`src/rtl/tx_qpc_requester.sv`:
```
// Send-queue requester: looks up the QP context, sizes the message in packets,
// advances PSN/MSN and emits a header descriptor. Option: QPC_LOOKUP_TIMEOUT_EN.
module tx_qpc_requester #(
   parameter int MAX_QP       = 256,
   parameter int QP_PTR_WIDTH = $clog2(MAX_QP)
) (
   input  logic                    clk,
   input  logic                    rst,
   input  logic                    i_wqe_valid,
   output logic                    o_wqe_ready,
   input  logic [QP_PTR_WIDTH-1:0] i_wqe_qp_id,
   input  logic [31:0]             i_wqe_len,
   output logic                    o_qpc_hdr_lookup_valid,
   input  logic                    i_qpc_hdr_lookup_ready,
   output logic [QP_PTR_WIDTH-1:0] o_qpc_hdr_lookup_qp_id,
   input  logic                    i_qpc_valid,
   input  logic [2:0]              i_qpc_pmtu,
   input  logic [23:0]             i_qpc_dest_qpid,
   input  logic [23:0]             i_qpc_sq_curr_psn,
   input  logic [23:0]             i_qpc_sq_curr_msn,
   output logic                    o_qpc_hdr_update_valid,
   output logic [QP_PTR_WIDTH-1:0] o_qpc_hdr_update_qpid,
   output logic [23:0]             o_qpc_sq_curr_psn,
   output logic [23:0]             o_qpc_sq_curr_msn,
   output logic                    o_hdr_valid,
   input  logic                    i_hdr_ready,
   output logic [QP_PTR_WIDTH-1:0] o_hdr_qp_id,
   output logic [23:0]             o_hdr_dest_qpid,
   output logic [23:0]             o_hdr_first_psn,
   output logic [24:0]             o_hdr_pkt_cnt,
   output logic [23:0]             o_hdr_msn,
   output logic [1:0]              o_hdr_err
);

   localparam logic [2:0] S_IDLE   = 3'd0;
   localparam logic [2:0] S_LOOKUP = 3'd1;
   localparam logic [2:0] S_WAIT   = 3'd2;
   localparam logic [2:0] S_CALC   = 3'd3;
   localparam logic [2:0] S_UPDATE = 3'd4;
   localparam logic [2:0] S_OUT    = 3'd5;

   logic [2:0]              state;
   logic [QP_PTR_WIDTH-1:0] qp_id;
   logic [31:0]             len;
   logic [2:0]              pmtu;
   logic [23:0]             dest_qpid;
   logic [23:0]             psn;
   logic [23:0]             msn;
   logic [23:0]             new_psn;
   logic [23:0]             new_msn;
   logic [24:0]             pkt_cnt;
   logic [1:0]              err;
   logic                    pmtu_ok;
   logic [4:0]              shift;
   logic [31:0]             mask;
   logic [24:0]             cnt_calc;
`ifdef QPC_LOOKUP_TIMEOUT_EN
   logic [4:0]              tmo_cnt;
`endif

   // MTU is 2^(pmtu+7) bytes, so ceil(len/mtu) is a shift plus a remainder bit
   always_comb begin
      pmtu_ok  = (pmtu >= 3'd1) && (pmtu <= 3'd5);
      shift    = {2'b00, pmtu} + 5'd7;
      mask     = ~(32'hFFFF_FFFF << shift);
      cnt_calc = 25'(len >> shift) + 25'(|(len & mask));
      if (len == 32'd0)
         cnt_calc = 25'd1;
   end

   always_ff @(posedge clk or posedge rst) begin
      if (rst) begin
         state     <= S_IDLE;
         qp_id     <= '0;
         len       <= '0;
         pmtu      <= '0;
         dest_qpid <= '0;
         psn       <= '0;
         msn       <= '0;
         new_psn   <= '0;
         new_msn   <= '0;
         pkt_cnt   <= '0;
         err       <= '0;
`ifdef QPC_LOOKUP_TIMEOUT_EN
         tmo_cnt   <= '0;
`endif
      end else begin
         unique case (state)
            S_IDLE: if (i_wqe_valid) begin
               qp_id     <= i_wqe_qp_id;
               len       <= i_wqe_len;
               dest_qpid <= '0;
               psn       <= '0;
               msn       <= '0;
               pkt_cnt   <= '0;
               err       <= '0;
               state     <= S_LOOKUP;
            end
            S_LOOKUP: if (i_qpc_hdr_lookup_ready) begin
`ifdef QPC_LOOKUP_TIMEOUT_EN
               tmo_cnt <= '0;
`endif
               state <= S_WAIT;
            end
            S_WAIT: begin
               if (i_qpc_valid) begin
                  pmtu      <= i_qpc_pmtu;
                  dest_qpid <= i_qpc_dest_qpid;
                  psn       <= i_qpc_sq_curr_psn;
                  msn       <= i_qpc_sq_curr_msn;
                  state     <= S_CALC;
               end
`ifdef QPC_LOOKUP_TIMEOUT_EN
               else if (tmo_cnt == 5'd31) begin
                  err   <= 2'b10;
                  state <= S_OUT;
               end else begin
                  tmo_cnt <= tmo_cnt + 5'd1;
               end
`endif
            end
            S_CALC: begin
               if (pmtu_ok) begin
                  pkt_cnt <= cnt_calc;
                  new_psn <= psn + cnt_calc[23:0];
                  new_msn <= msn + 24'd1;
                  state   <= S_UPDATE;
               end else begin
                  err   <= 2'b01;
                  state <= S_OUT;
               end
            end
            S_UPDATE: state <= S_OUT;
            S_OUT: if (i_hdr_ready) state <= S_IDLE;
            default: state <= S_IDLE;
         endcase
      end
   end

   assign o_wqe_ready            = (state == S_IDLE) & ~rst;
   assign o_qpc_hdr_lookup_valid = (state == S_LOOKUP);
   assign o_qpc_hdr_lookup_qp_id = qp_id;
   assign o_qpc_hdr_update_valid = (state == S_UPDATE);
   assign o_qpc_hdr_update_qpid  = qp_id;
   assign o_qpc_sq_curr_psn      = new_psn;
   assign o_qpc_sq_curr_msn      = new_msn;
   assign o_hdr_valid            = (state == S_OUT);
   assign o_hdr_qp_id            = qp_id;
   assign o_hdr_dest_qpid        = dest_qpid;
   assign o_hdr_first_psn        = psn;
   assign o_hdr_pkt_cnt          = pkt_cnt;
   assign o_hdr_msn              = msn;
   assign o_hdr_err              = err;

endmodule

```
`config.mk`:
```
export PLATFORM = asap7
export DESIGN_NAME = tx_qpc_requester
export DESIGN_NICKNAME = d
export VERILOG_FILES = /design/src/rtl/tx_qpc_requester.sv
export SDC_FILE = /design/constraint.sdc
export NUM_CORES = 1
export LEC_CHECK = 0
export BUFFER_PORTS_ARGS = -buffer_cell BUFx2_ASAP7_75t_R
export CORE_MARGIN = 1
export CORE_UTILIZATION = 50
export CORNER = BC
export CTS_BUF_LIST = BUFx8_ASAP7_75t_R
export DETAILED_ROUTE_END_ITERATION = 7
export GPL_TIMING_DRIVEN = 0
export PLACE_DENSITY = 0.74
export SLEW_MARGIN = 40
export SYNTH_ARGS = -nofsm -noshare
export SYNTH_HDL_FRONTEND = slang
export SYNTH_SLANG_ARGS = --single-unit
```
`constraint.sdc`:
```
# times in ps, capacitances in fF
create_clock -name clk -period 1995 [get_ports clk]
set_input_delay 399 -clock clk [delete_from_list [all_inputs] [get_ports clk]]
set_output_delay 399 -clock clk [all_outputs]
set_load 0.5 [all_outputs]
```
After elaboration in Yosys (flattened, before gate mapping)
Index checks and enable logic that the tools add are counted.
- $add $sub $neg: 4
- eq/ne operators: 11
- order comparisons: 2
- multiplexer cells: 20
- reductions and logical operators: 13
- shifts and indexed selects: 2
- bitwise gates (word level): 4
- operators with widths (operator ; number):
    24-bit one-hot mux with 2 select lines ; 3
    24-bit 2-to-1 mux ; 4
    25-bit 2-to-1 mux ; 3
    25-bit one-hot mux with 2 select lines ; 1
    32-bit bitwise AND ; 1
    32-bit zero test ; 1
    32-bit inverter ; 1
    32-bit OR reduction ; 1
    32-bit by 4-bit << shifter with 32-bit output (first input constant) ; 1
    32-bit by 4-bit right shift with 25-bit output ; 1
    25-bit by 1-bit adder with 25-bit output ; 1
    24-bit by 1-bit adder with 24-bit output (second input constant) ; 1
    24-bit adder ; 1
    3-bit one-hot mux with 6 select lines ; 1
    3-bit 2-to-1 mux ; 4
    3-bit AND reduction ; 3
    2-bit != test (second input constant) ; 4
    3-bit by 2-bit == test with 1-bit output (second input constant) ; 2
    3-bit == test (second input constant) ; 2
    2-bit AND reduction ; 3
    3-bit by 3-bit adder with 4-bit output (second input constant) ; 1
    2-bit 2-to-1 mux ; 2
    2-bit by 1-bit != test with 1-bit output (second input constant) ; 2
    2-bit one-hot mux with 2 select lines ; 1
    10 further kinds ; 11
- input port bits: 121
- output and inout bits: 175
- register bits: 193
- word-level logic and storage cells: 67

Logic depth before layout (Yosys ltp)
Gate-level depths: netlist of the first run.
- depth in word-level cells: 9
- mapped depth: 19
- depth with buffers taken out: 17

Least setup slack after synthesis of the first run
No wires, ideal clock.
- path type: input-to-output
- start: input rst
- end: output o_wqe_ready
- path buffers: 0
- required time: 1596.0 ps
- stages: 2
- data arrival time: 856.8 ps
- slack: 739.2 ps
- cells stage by stage: INVx1 -> AND2x2
- cells in the longest elaborated chain, start to end: 2
- ends and longest elaborated chain (element ; line ; RTL):
    start: declaration ; 8 ; input logic rst,
    1-bit inverter ; 140 ; assign o_wqe_ready = (state == S_IDLE) & ~rst;
    1-bit bitwise AND ; 140 ;
    end: declaration ; 10 ; output logic o_wqe_ready,
Every way passes these cells.

Final worst setup path of the first run
Ends and elaborated chain as after synthesis.

==> results.sh, run 1 <==
export IMPL_placed_cells=2040
export IMPL_cp_max_fo=36
export IMPL_cts_num_sinks=192
export IMPL_period_share=0.462
export IMPL_final_hold_violation_count=0
export IMPL_port_buffer_count=294
export IMPL_cts_hold_buffers_added=0
export IMPL_dr_total_vias=14800
export IMPL_critical_path_end_type="output pin"
export IMPL_synth_async_sr_flop_share=1.00
export IMPL_whs_endpoint="o_hdr_pkt_cnt[2]$_DFFE_PP0P_"
export IMPL_min_path_cells=2
export IMPL_leak_nw=128
export IMPL_ir_drop_v=0.00164
export IMPL_hold_path_class="reg2reg"
export IMPL_layout_commonest_cell="BUFx2_ASAP7_75t_R"
export IMPL_drt_initial_drc_count=334
export IMPL_timing_setup_critical_path_class="in2out"
export IMPL_required_ps=1596
export IMPL_slew_limit_headroom=0.695
export IMPL_post_cts_setup_buffers=0
export IMPL_final_min_clock_period_ps=922
export IMPL_postSynthAreaPerCell_um2=0.133
export IMPL_grt_pass1_wl_um=7000
export IMPL_finish_net_count=2039
export IMPL_netlist_instances=1408
export IMPL_area_delta_synth_final_pct=21.7
export IMPL_fin_tns_setup_ps=0
export IMPL_critical_path_startpoint_type="primary input"
export IMPL_worst_r2r_setup_slack_ps=1481
export IMPL_synth_seq_cells=192
export IMPL_antenna_violating_nets_post_route=0
export IMPL_cts_tree="done"
export IMPL_cellPowerDensity_nw_per_um2=5200
export IMPL_grt_setup_unrepaired="false"
export IMPL_cts_h_tree_depth=4
export IMPL_synthesized_area_um2=187
export IMPL_ys_types=56
export IMPL_design_area_um2=228
export IMPL_critical_path_reg2reg_endpoint="o_qpc_sq_curr_psn[22]$_DFFE_PP0P_"
export IMPL_finalClockSkew_ps=4.41
export IMPL_totalWireLength_um=4630
export IMPL_synth_top_flop_cell="DFFASRHQNx1_ASAP7_75t_R"
export IMPL_hold_start="o_hdr_pkt_cnt[2]$_DFFE_PP0P_"
export IMPL_boundaryPins=296
export IMPL_layout_common_cells="382 x BUFx2_ASAP7_75t_R, 192 x DFFASRHQNx1_ASAP7_75t_R, 192 x TIEHIx1_ASAP7_75t_R"
export IMPL_design_die_area_um2=456
export IMPL_run_status="finished, final reports clean"
export IMPL_gp_congestion=0.599
export IMPL_initial_core_util=0.506
export IMPL_worst_r2r_path_depth=18
export IMPL_detailedRoute_firstPassIterationCount=4
export IMPL_largest_net_degree_at_the_start_of_global_routing=39
export IMPL_fin_hold_ws_ps=46.3
export IMPL_stdcell_count=2072
export IMPL_clock_fmax_mhz=1080
export IMPL_route_detailed_vias_per_inst=7.16
export IMPL_synth_top_area_share=0.389
export IMPL_reg2reg_from="pmtu[0]$_DFFE_PP0P_"
export IMPL_cts_inserted_buffers=17
export IMPL_clock_latency_ps=53
export IMPL_timing_critical_path_cells="BUFx2 > INVx3 > BUFx16f > AND2x2 > BUFx2"
export IMPL_tightestPinTransition_ps=97.6
export IMPL_final_fill_count=2084
export IMPL_total_of_max_cap_violations=0
export IMPL_cpMaxStageDelayCell="BUFx16f_ASAP7_75t_R"
export IMPL_root_buffer_cell="BUFx8_ASAP7_75t_R"
export IMPL_core_area_um2=370
export IMPL_cts_repair_resize_count=0
export IMPL_setup_viol=0
export IMPL_cts_max_path_buffers=2
export IMPL_layout_drive_gt1_share=0.407
export IMPL_detailedPlacementHpwl_um=3780
export IMPL_wl_per_cell_um=2.23
export IMPL_die_w_um=21.3
export IMPL_synth_area_top_cells="DFFASRHQNx1_ASAP7_75t_R 39%, AO21x1_ASAP7_75t_R 7.3%, AND3x1_ASAP7_75t_R 5.7%"
export IMPL_maxSlewViolCount=0
export IMPL_clkTransAtPathRegs_ps=14
export IMPL_overflow=0
export IMPL_synth_area_leader="DFFASRHQNx1_ASAP7_75t_R"
export IMPL_post_route_drc_count=0
export IMPL_die_extent_in_y_um=21.3
export IMPL_critPathMostFrequentCell="BUFx2_ASAP7_75t_R"
export IMPL_grt_use_total=0.121
export IMPL_num_rows=71
export IMPL_post_dp_cell_area_um2=223
export IMPL_number_of_global_route_vias_before_repair=13400
export IMPL_worstPathArrival_ps=523
export IMPL_ys_seq_area_frac=0.389
export IMPL_diodes=0
export IMPL_critical_path_max_stage_delay_ps=33
export IMPL_finish_utilization=0.616
export IMPL_yosysWarningCount=1
-- routing by layer --
layer | wire length [um] | part of all wire | vias up | global-route usage
M1 | - | - | 5559 | -
M6 | 0 | 0 | 0 | 0
M7 | 0 | 0 | - | 0
M5 | 199 | 0.043 | 0 | 0.0354
M3 | 2270 | 0.49 | 1012 | 0.247
M4 | 494 | 0.11 | 204 | 0.0323
M2 | 1660 | 0.36 | 8065 | 0.278
-- metrics by stage --
step                worst slack (ps)  total power, mW
finish                          1073             1.18
global route                    1072             1.23
CTS                             1081             1.18
detailed placement              1081             1.08
global placement                 616             1.08
floorplan                        739            0.943
-- sequential cells by signal (all words and copies together), names as in the netlist --
signal	count
o_qpc_sq_curr_psn	24
len	32
o_hdr_err	1
state	3
o_hdr_dest_qpid	24
o_hdr_msn	24
o_hdr_first_psn	24
o_hdr_pkt_cnt	25
o_qpc_sq_curr_msn	24
pmtu	3
o_hdr_qp_id	8
-- how the worst max path moves through the flow --
| stage | from | to | cells after the start |
|---|---|---|---|
| finish | rst | o_wqe_ready | 5 |
| CTS | rst | o_wqe_ready | 5 |
| detailed placement | rst | o_wqe_ready | 5 |
| global route | rst | o_wqe_ready | 5 |
| global placement | rst | o_wqe_ready | 4 |
| floorplan | rst | o_wqe_ready | 2 |
-- critical path: cells and delay by family --
family | cells | cell delay [ps]
buffers and inverters | 4 | 81
and+or+nand+nor | 1 | 25
-- report_power, final --
| group | total, mW | switching, mW | internal (mW) |
|---|---|---|---|
| Sequential | 0.254 | 0.0410 | 0.213 |
| Clock | 0.101 | 0.0545 | 0.0469 |
| Combinational | 0.828 | 0.414 | 0.414 |
-- cell usage after synthesis, types with 9 or more instances --
library cell	number
DFFASRHQNx1_ASAP7_75t_R	192
INVx1_ASAP7_75t_R	186
AO21x1_ASAP7_75t_R	157
AND3x1_ASAP7_75t_R	122
OA21x2_ASAP7_75t_R	92
BUFx2_ASAP7_75t_R	88
NAND2x1_ASAP7_75t_R	75
AND2x2_ASAP7_75t_R	59
OR3x1_ASAP7_75t_R	57
XNOR2x2_ASAP7_75t_R	57
OAI21x1_ASAP7_75t_R	46
OR2x2_ASAP7_75t_R	46
OA211x2_ASAP7_75t_R	37
AOI21x1_ASAP7_75t_R	19
NOR2x1_ASAP7_75t_R	18
MAJx2_ASAP7_75t_R	13
AND4x1_ASAP7_75t_R	11
AO22x1_ASAP7_75t_R	9
OR3x2_ASAP7_75t_R	9
-- final cells by class --
cell class / instances / area (um2) / area share
Timing Repair Buffer: 299 / 23.0 / 0.101
Clock buffer: 19 / 3.32 / 0.0146
Sequential cell: 192 / 72.8 / 0.320
Inverter: 188 / 8.28 / 0.0364
Buffer: 102 / 8.46 / 0.0371
Tap cell: 142 / 4.14 / 0.0182
Clock inverter: 13 / 1.71 / 0.00749
Multi-Input combinational cell: 924 / 97.5 / 0.428
Tie cell: 193 / 8.44 / 0.0371
-- cell families (layout without fill, tap and decap cells) --
logic type / after synthesis / after routing / synth area share
simple gates: 434 / 434 / 0.216
xor+xnor: 71 / 71 / 0.0614
flops: 192 / 192 / 0.389
fa+ha+maj: 14 / 14 / 0.0102
other cells: 2 / 193 / 0.000468
compound gates: 405 / 405 / 0.234
buf+inv: 290 / 621 / 0.0893
(Power assumes the default switching activity.)
==> run 2: changes to the inputs <==
- ABC_AREA: unset -> 1
- PLACE_DENSITY: 0.74 -> 0.73
- clock period: 1995 -> 930 ps (I/O delays scaled with it)
==> results.sh, run 2 <==
export IMPL_critPathLaunch="rst"
export IMPL_area_delta_synth_final_pct=19.9
export IMPL_die_w_um=22.6
export IMPL_run_status="finished, final reports clean"
export IMPL_placed_cells=2327
export IMPL_grt_use_total=0.126
export IMPL_cellPowerDensity_nw_per_um2=10500
export IMPL_cts_inserted_buffers=17
export IMPL_comb_power_share=0.711
export IMPL_ir_drop_v=0.00275
export IMPL_dr_total_vias=16500
export IMPL_cts_num_sinks=192
export IMPL_totalWireLength_um=5300
export IMPL_ys_types=42
export IMPL_route_m4_wl_um=550
export IMPL_synth_top_area_share=0.343
export IMPL_cellInternalPower_mw=1.28
export IMPL_finish_net_count=2316
export IMPL_boundaryPins=296
export IMPL_overflow=0
export IMPL_layout_drive_gt1_share=0.264
export IMPL_netlist_instances=1686
export IMPL_wl_m3_um=2550
export IMPL_period_share=0.515
export IMPL_post_cts_setup_buffers=0
export IMPL_critical_path_end_type="output pin"
export IMPL_cp_max_fo=32
export IMPL_detailedRoute_firstPassIterationCount=4
export IMPL_number_of_global_route_vias_before_repair=15200
export IMPL_switching_share=0.521
export IMPL_critical_path_startpoint_type="primary input"
export IMPL_initial_core_util=0.503
export IMPL_clkTransAtPathRegs_ps=14
export IMPL_total_of_max_cap_violations=0
export IMPL_diodes=0
export IMPL_cts_repair_resize_count=0
export IMPL_synth_top_cells_by_count="266 x INVx1_ASAP7_75t_R, 192 x DFFASRHQNx1_ASAP7_75t_R, 191 x NAND2x1_ASAP7_75t_R"
export IMPL_finish_utilization=0.602
export IMPL_synth_top_flop_cell="DFFASRHQNx1_ASAP7_75t_R"
export IMPL_post_layout_total_power_mw=2.67
export IMPL_clock_fmax_mhz=2090
export IMPL_synthesized_area_um2=212
export IMPL_top_register="len"
export IMPL_post_dp_cell_area_um2=248
export IMPL_detailedPlacementHpwl_um=4440
export IMPL_ys_seq_area_frac=0.343
export IMPL_grt_setup_unrepaired="false"
export IMPL_drt_initial_drc_count=351
export IMPL_multiInputGateArea_um2=118
export IMPL_cts_max_path_buffers=2
export IMPL_final_min_clock_period_ps=479
export IMPL_required_ps=744
export IMPL_setup_viol=0
export IMPL_synth_area_top_cells="DFFASRHQNx1_ASAP7_75t_R 34%, NAND2x1_ASAP7_75t_R 7.9%, OAI21x1_ASAP7_75t_R 7.8%"
export IMPL_hold_path_class="reg2reg"
export IMPL_antenna_violating_nets_post_route=0
export IMPL_largest_register_ffs=32
export IMPL_synth_most_common_cell="INVx1_ASAP7_75t_R"
export IMPL_reg2reg_from="pmtu[0]$_DFFE_PP0P_"
export IMPL_stdcell_count=2359
export IMPL_port_buffer_count=293
export IMPL_slew_limit_headroom=0.733
export IMPL_wl_per_cell_um=2.25
export IMPL_grt_pass1_wl_um=8120
export IMPL_hold_start="o_hdr_pkt_cnt[24]$_DFFE_PP0P_"
export IMPL_final_hold_violation_count=0
export IMPL_synth_area_leader="DFFASRHQNx1_ASAP7_75t_R"
export IMPL_cts_hold_buffers_added=0
export IMPL_cts_h_tree_depth=4
export IMPL_cts_tree="done"
export IMPL_post_route_drc_count=0
export IMPL_num_rows=76
export IMPL_die_extent_in_y_um=22.6
export IMPL_largest_net_degree_at_the_start_of_global_routing=39
export IMPL_design_die_area_um2=511
export IMPL_fin_hold_ws_ps=38.9
export IMPL_layout_common_cells="360 x BUFx2_ASAP7_75t_R, 266 x INVx1_ASAP7_75t_R, 192 x DFFASRHQNx1_ASAP7_75t_R, 192 x TIEHIx1_ASAP7_75t_R, 191 x NAND2x1_ASAP7_75t_R"
export IMPL_core_area_um2=422
export IMPL_synth_async_sr_flop_share=1.00
export IMPL_postSynthAreaPerCell_um2=0.126
export IMPL_tightestPinTransition_ps=85.3
export IMPL_route_detailed_vias_per_inst=7.01
export IMPL_layout_commonest_cell="BUFx2_ASAP7_75t_R"
export IMPL_gp_congestion=0.611
export IMPL_finalClockSkew_ps=5.40
export IMPL_timing_setup_critical_path_class="in2out"
export IMPL_seq_area_um2=72.8
export IMPL_power_frac_seq=0.201
export IMPL_p_clk_frac=0.087
export IMPL_leak_nw=135
export IMPL_root_buffer_cell="BUFx8_ASAP7_75t_R"
export IMPL_design_area_um2=254
export IMPL_final_fill_count=2364
export IMPL_maxSlewViolCount=0
export IMPL_worstPathArrival_ps=293
export IMPL_wl_m2_um=1930
export IMPL_synth_seq_cells=192
export IMPL_power_switching_mw=1.39
export IMPL_yosysWarningCount=1
export IMPL_clock_latency_ps=53
[run 2: changes by cell type in the layout (fill, tap and decap cells not counted), moves of 38 or more]
cell / delta
NOR2x1_ASAP7_75t_R: +124
NAND2x1_ASAP7_75t_R: +116
AOI21x1_ASAP7_75t_R: +96
OAI21x1_ASAP7_75t_R: +95
INVx1_ASAP7_75t_R: +77
OA21x2_ASAP7_75t_R: -76
OR3x1_ASAP7_75t_R: -55
XNOR2x2_ASAP7_75t_R: -52
OR2x2_ASAP7_75t_R: -46
NAND2x2_ASAP7_75t_R: +38
[run 2: final cells by class]
| class | count | area share |
|---|---|---|
| multi-input cells | 1122 | 0.465 |
| flip-flops and latches | 192 | 0.286 |
| repair buffers | 298 | 0.0903 |
| inverters | 277 | 0.0491 |
| plain buffers | 93 | 0.0343 |
| tie cells | 193 | 0.0332 |
| well taps | 152 | 0.0174 |
| clock inverters | 15 | 0.0132 |
| clock buffers | 17 | 0.0117 |
[run 2: worst paths after layout]
path	end	slack [ps]	cells past startpoint
worst max-delay path	o_wqe_ready	451	5
worst min-delay path	o_hdr_pkt_cnt[24]$_DFFE_PP0P_	39	1
worst max register to register	o_qpc_sq_curr_psn[23]$_DFFE_PP0P_	494	23
worst min register to register	o_hdr_pkt_cnt[24]$_DFFE_PP0P_	39	1
max in group asynchronous	o_qpc_sq_curr_psn[15]$_DFFE_PP0P_	677	4
min in group asynchronous	o_hdr_qp_id[1]$_DFFE_PP0P_	142	2
[run 2: stage by stage]
stage                     setup TNS (ps)  setup WS (ps)
after global routing                   0            446
after CTS                              0            455
after detailed placement               0            455
final                                  0            451
after global placement             -28.3          -28.3
after floorplan                        0           94.0
[run 2: critical path: stages]
cell,delay (ps)
BUFx2_ASAP7_75t_R,13
INVx3_ASAP7_75t_R,24
BUFx16f_ASAP7_75t_R,27
AND2x2_ASAP7_75t_R,19
BUFx2_ASAP7_75t_R,12
[run 2: logic make-up after synthesis]
kind of cell	count (synthesis)	synth area share
DFF	192	0.343
xor gates and xnor gates	45	0.0344
AOI/OAI and AO/OA	471	0.237
and+or+nand+nor	601	0.282
buffers and inverters	370	0.0998
other	2	0.000412
adders and majority gates	5	0.00344
[run 2: per-layer routing]
layer	share of wire	vias up	global-route usage
M4	0.10	221	0.0295
M5	0.050	4	0.0415
M3	0.48	1083	0.251
M2	0.36	9012	0.294
M6	0	4	0
M7	0.0017	-	0.00122
M1	-	6222	-
[run 2: power groups by stage]
| stage | combinational (mW) | clock (mW) | sequential, mW |
|---|---|---|---|
| 2_1_floorplan | 1.57 | 0 | 0.538 |
| 3_3_place_gp | 1.87 | 0 | 0.548 |
| 3_5_place_dp | 1.90 | 0 | 0.545 |
| 4_1_cts | 1.90 | 0.235 | 0.538 |
| 5_1_grt | 1.98 | 0.245 | 0.544 |
| 6_report | 1.90 | 0.233 | 0.537 |
==> run 3: changes to the inputs <==
- ABC_AREA: 1 -> 0
- PLACE_DENSITY: 0.73 -> 0.77
- clock period: 930 -> 390 ps (I/O delays scaled with it)
==> results.sh, run 3 (synthesis results as in run 1) <==
export IMPL_top_register="len"
export IMPL_cts_hold_buffers_added=0
export IMPL_layout_common_cells="380 x BUFx2_ASAP7_75t_R, 192 x DFFASRHQNx1_ASAP7_75t_R, 192 x TIEHIx1_ASAP7_75t_R"
export IMPL_timing_final_ws_setup_ps=-75.3
export IMPL_die_w_um=21.3
export IMPL_worst_path_dominant_cell_family="compound AO/OA/AOI/OAI gates"
export IMPL_detailedPlacementHpwl_um=3790
export IMPL_timing_critical_path_cells="BUFx3 > AND2x2 > AO21x1 > AO22x2 > OR3x2 > XNOR2x2 > FAx1 > OR2x2 > OR3x1 > OA211x2 > AO211x2 > OA211x2 > OR3x1 > AO32x1 > AO21x2 > BUFx3 > OA21x2 > XNOR2x2 > AOI21x1"
export IMPL_layout_drive_gt1_share=0.436
export IMPL_diodes=0
export IMPL_critical_path_max_stage_delay_ps=53
export IMPL_maxSlewViolCount=0
export IMPL_dr_total_vias=15300
export IMPL_cts_h_tree_depth=4
export IMPL_setup_viol=17
export IMPL_slew_limit_headroom=0.600
export IMPL_fin_hold_ws_ps=28.5
export IMPL_grt_pass1_wl_um=7330
export IMPL_overflow=0
export IMPL_timing_critical_path_buf_inv=2
export IMPL_final_hold_violation_count=0
export IMPL_largest_register_ffs=32
export IMPL_fin_tns_setup_ps=-779
export IMPL_drt_initial_drc_count=328
export IMPL_post_route_drc_count=0
export IMPL_largest_net_degree_at_the_start_of_global_routing=69
export IMPL_route_detailed_vias_per_inst=7.14
export IMPL_port_buffer_count=294
export IMPL_clock_latency_ps=53
export IMPL_gp_congestion=0.606
export IMPL_critical_path_startpoint_type="flop"
export IMPL_worstPathArrival_ps=502
export IMPL_hold_path_class="in2async"
export IMPL_timing_setup_critical_path_class="reg2reg"
export IMPL_initial_core_util=0.506
export IMPL_die_extent_in_y_um=21.3
export IMPL_boundaryPins=296
export IMPL_final_min_clock_period_ps=465
export IMPL_violations="negative setup slack"
export IMPL_cp_max_fo=5
export IMPL_cpMaxStageDelayCell="DFFASRHQNx1_ASAP7_75t_R"
export IMPL_ir_drop_v=0.0108
export IMPL_antenna_violating_nets_post_route=0
export IMPL_cts_inserted_buffers=17
export IMPL_finish_net_count=2111
export IMPL_grt_setup_unrepaired="true"
export IMPL_period_share=1.19
export IMPL_design_die_area_um2=456
export IMPL_design_area_um2=236
export IMPL_total_of_max_cap_violations=0
export IMPL_totalWireLength_um=4800
export IMPL_cellPowerDensity_nw_per_um2=27500
export IMPL_tightestPinTransition_ps=128
export IMPL_required_ps=427
export IMPL_leak_nw=137
export IMPL_clkTransAtPathRegs_ps=16
export IMPL_layout_commonest_cell="BUFx2_ASAP7_75t_R"
export IMPL_grt_use_total=0.127
export IMPL_root_buffer_cell="BUFx8_ASAP7_75t_R"
export IMPL_critical_path_end_type="flop"
export IMPL_cts_max_path_buffers=2
export IMPL_number_of_global_route_vias_before_repair=13800
export IMPL_clock_fmax_mhz=2150
export IMPL_post_dp_cell_area_um2=222
export IMPL_core_area_um2=370
export IMPL_num_rows=71
export IMPL_cts_num_sinks=192
export IMPL_run_status="complete, but fails checks"
export IMPL_wl_per_cell_um=2.24
export IMPL_finalClockSkew_ps=4.57
export IMPL_detailedRoute_firstPassIterationCount=4
export IMPL_finish_utilization=0.638
export IMPL_area_delta_synth_final_pct=26.0
export IMPL_cts_tree="done"
## run 3: worst register-to-register path, stage by stage (launching register included)
cell and delay, ps:
DFFASRHQNx1_ASAP7_75t_R 53, BUFx3_ASAP7_75t_R 23, AND2x2_ASAP7_75t_R 16, AO21x1_ASAP7_75t_R 18
AO22x2_ASAP7_75t_R 21, OR3x2_ASAP7_75t_R 27, XNOR2x2_ASAP7_75t_R 26, FAx1_ASAP7_75t_R 22
OR2x2_ASAP7_75t_R 23, OR3x1_ASAP7_75t_R 19, OA211x2_ASAP7_75t_R 28, AO211x2_ASAP7_75t_R 17
OA211x2_ASAP7_75t_R 27, OR3x1_ASAP7_75t_R 23, AO32x1_ASAP7_75t_R 25, AO21x2_ASAP7_75t_R 23
BUFx3_ASAP7_75t_R 16, OA21x2_ASAP7_75t_R 17, XNOR2x2_ASAP7_75t_R 19, AOI21x1_ASAP7_75t_R 9
## run 3: metrics by stage
stage,power [mW],setup slack (ps),instances
after floorplan,4.83,-80.4,1599
after global placement,5.52,-106,2035
after detailed placement,5.57,-107,2038
after CTS,6.41,-78.2,2133
after global routing,6.71,-84.7,2144
final,6.48,-75.3,2144
## run 3: metal layers
| layer | share of wire | GRT usage | vias up | wire length [um] |
|---|---|---|---|---|
| M7 | 0 | 0 | - | 0 |
| M6 | 0.00083 | 0 | 0 | 4 |
| M5 | 0.048 | 0.0392 | 7 | 228 |
| M4 | 0.11 | 0.0348 | 219 | 521 |
| M3 | 0.49 | 0.257 | 1086 | 2350 |
| M2 | 0.35 | 0.289 | 8307 | 1690 |
| M1 | - | - | 5698 | - |
## run 3: cell type report
cell class / count / area (um2)
tap: 142 / 4.14
fill: 2011 / 134
clock inverter: 13 / 2.29
inverter: 188 / 8.34
sequential: 192 / 72.8
timing repair buffer: 374 / 29.6
tie: 193 / 8.44
clock buffer: 19 / 3.32
buffer: 99 / 8.30
multi-input combinational: 924 / 98.5
## run 3: final timing paths
check,start,cells after the start,slack [ps],endpoint
max in group asynchronous,rst,4,250,o_qpc_sq_curr_psn[18]$_DFFE_PP0P_
setup / recovery,pmtu[0]$_DFFE_PP0P_,19,-75,o_qpc_sq_curr_psn[16]$_DFFE_PP0P_
min in group clk,i_wqe_len[13],3,37,len[13]$_DFFE_PP0P_
hold / removal,rst,2,29,o_hdr_dest_qpid[2]$_DFFE_PP0P_
hold reg to reg,o_hdr_pkt_cnt[19]$_DFFE_PP0P_,2,46,o_hdr_pkt_cnt[19]$_DFFE_PP0P_
setup reg to reg,pmtu[0]$_DFFE_PP0P_,19,-75,o_qpc_sq_curr_psn[16]$_DFFE_PP0P_
## run 3: what timing repair did
item	4_1_cts	5_1_grt
gates cloned	3	0
pin swaps	54	41
setup buffers	63	13
resized for setup	23	5
endpoints found under the setup margin	21	21
## run 3: power by group
part,leakage [nW],switching [mW],total [mW],internal [mW]
combinational,112,2.23,4.64,2.41
sequential,21.0,0.209,1.30,1.09
clock,3.83,0.296,0.540,0.244
total,137,2.74,6.48,3.75
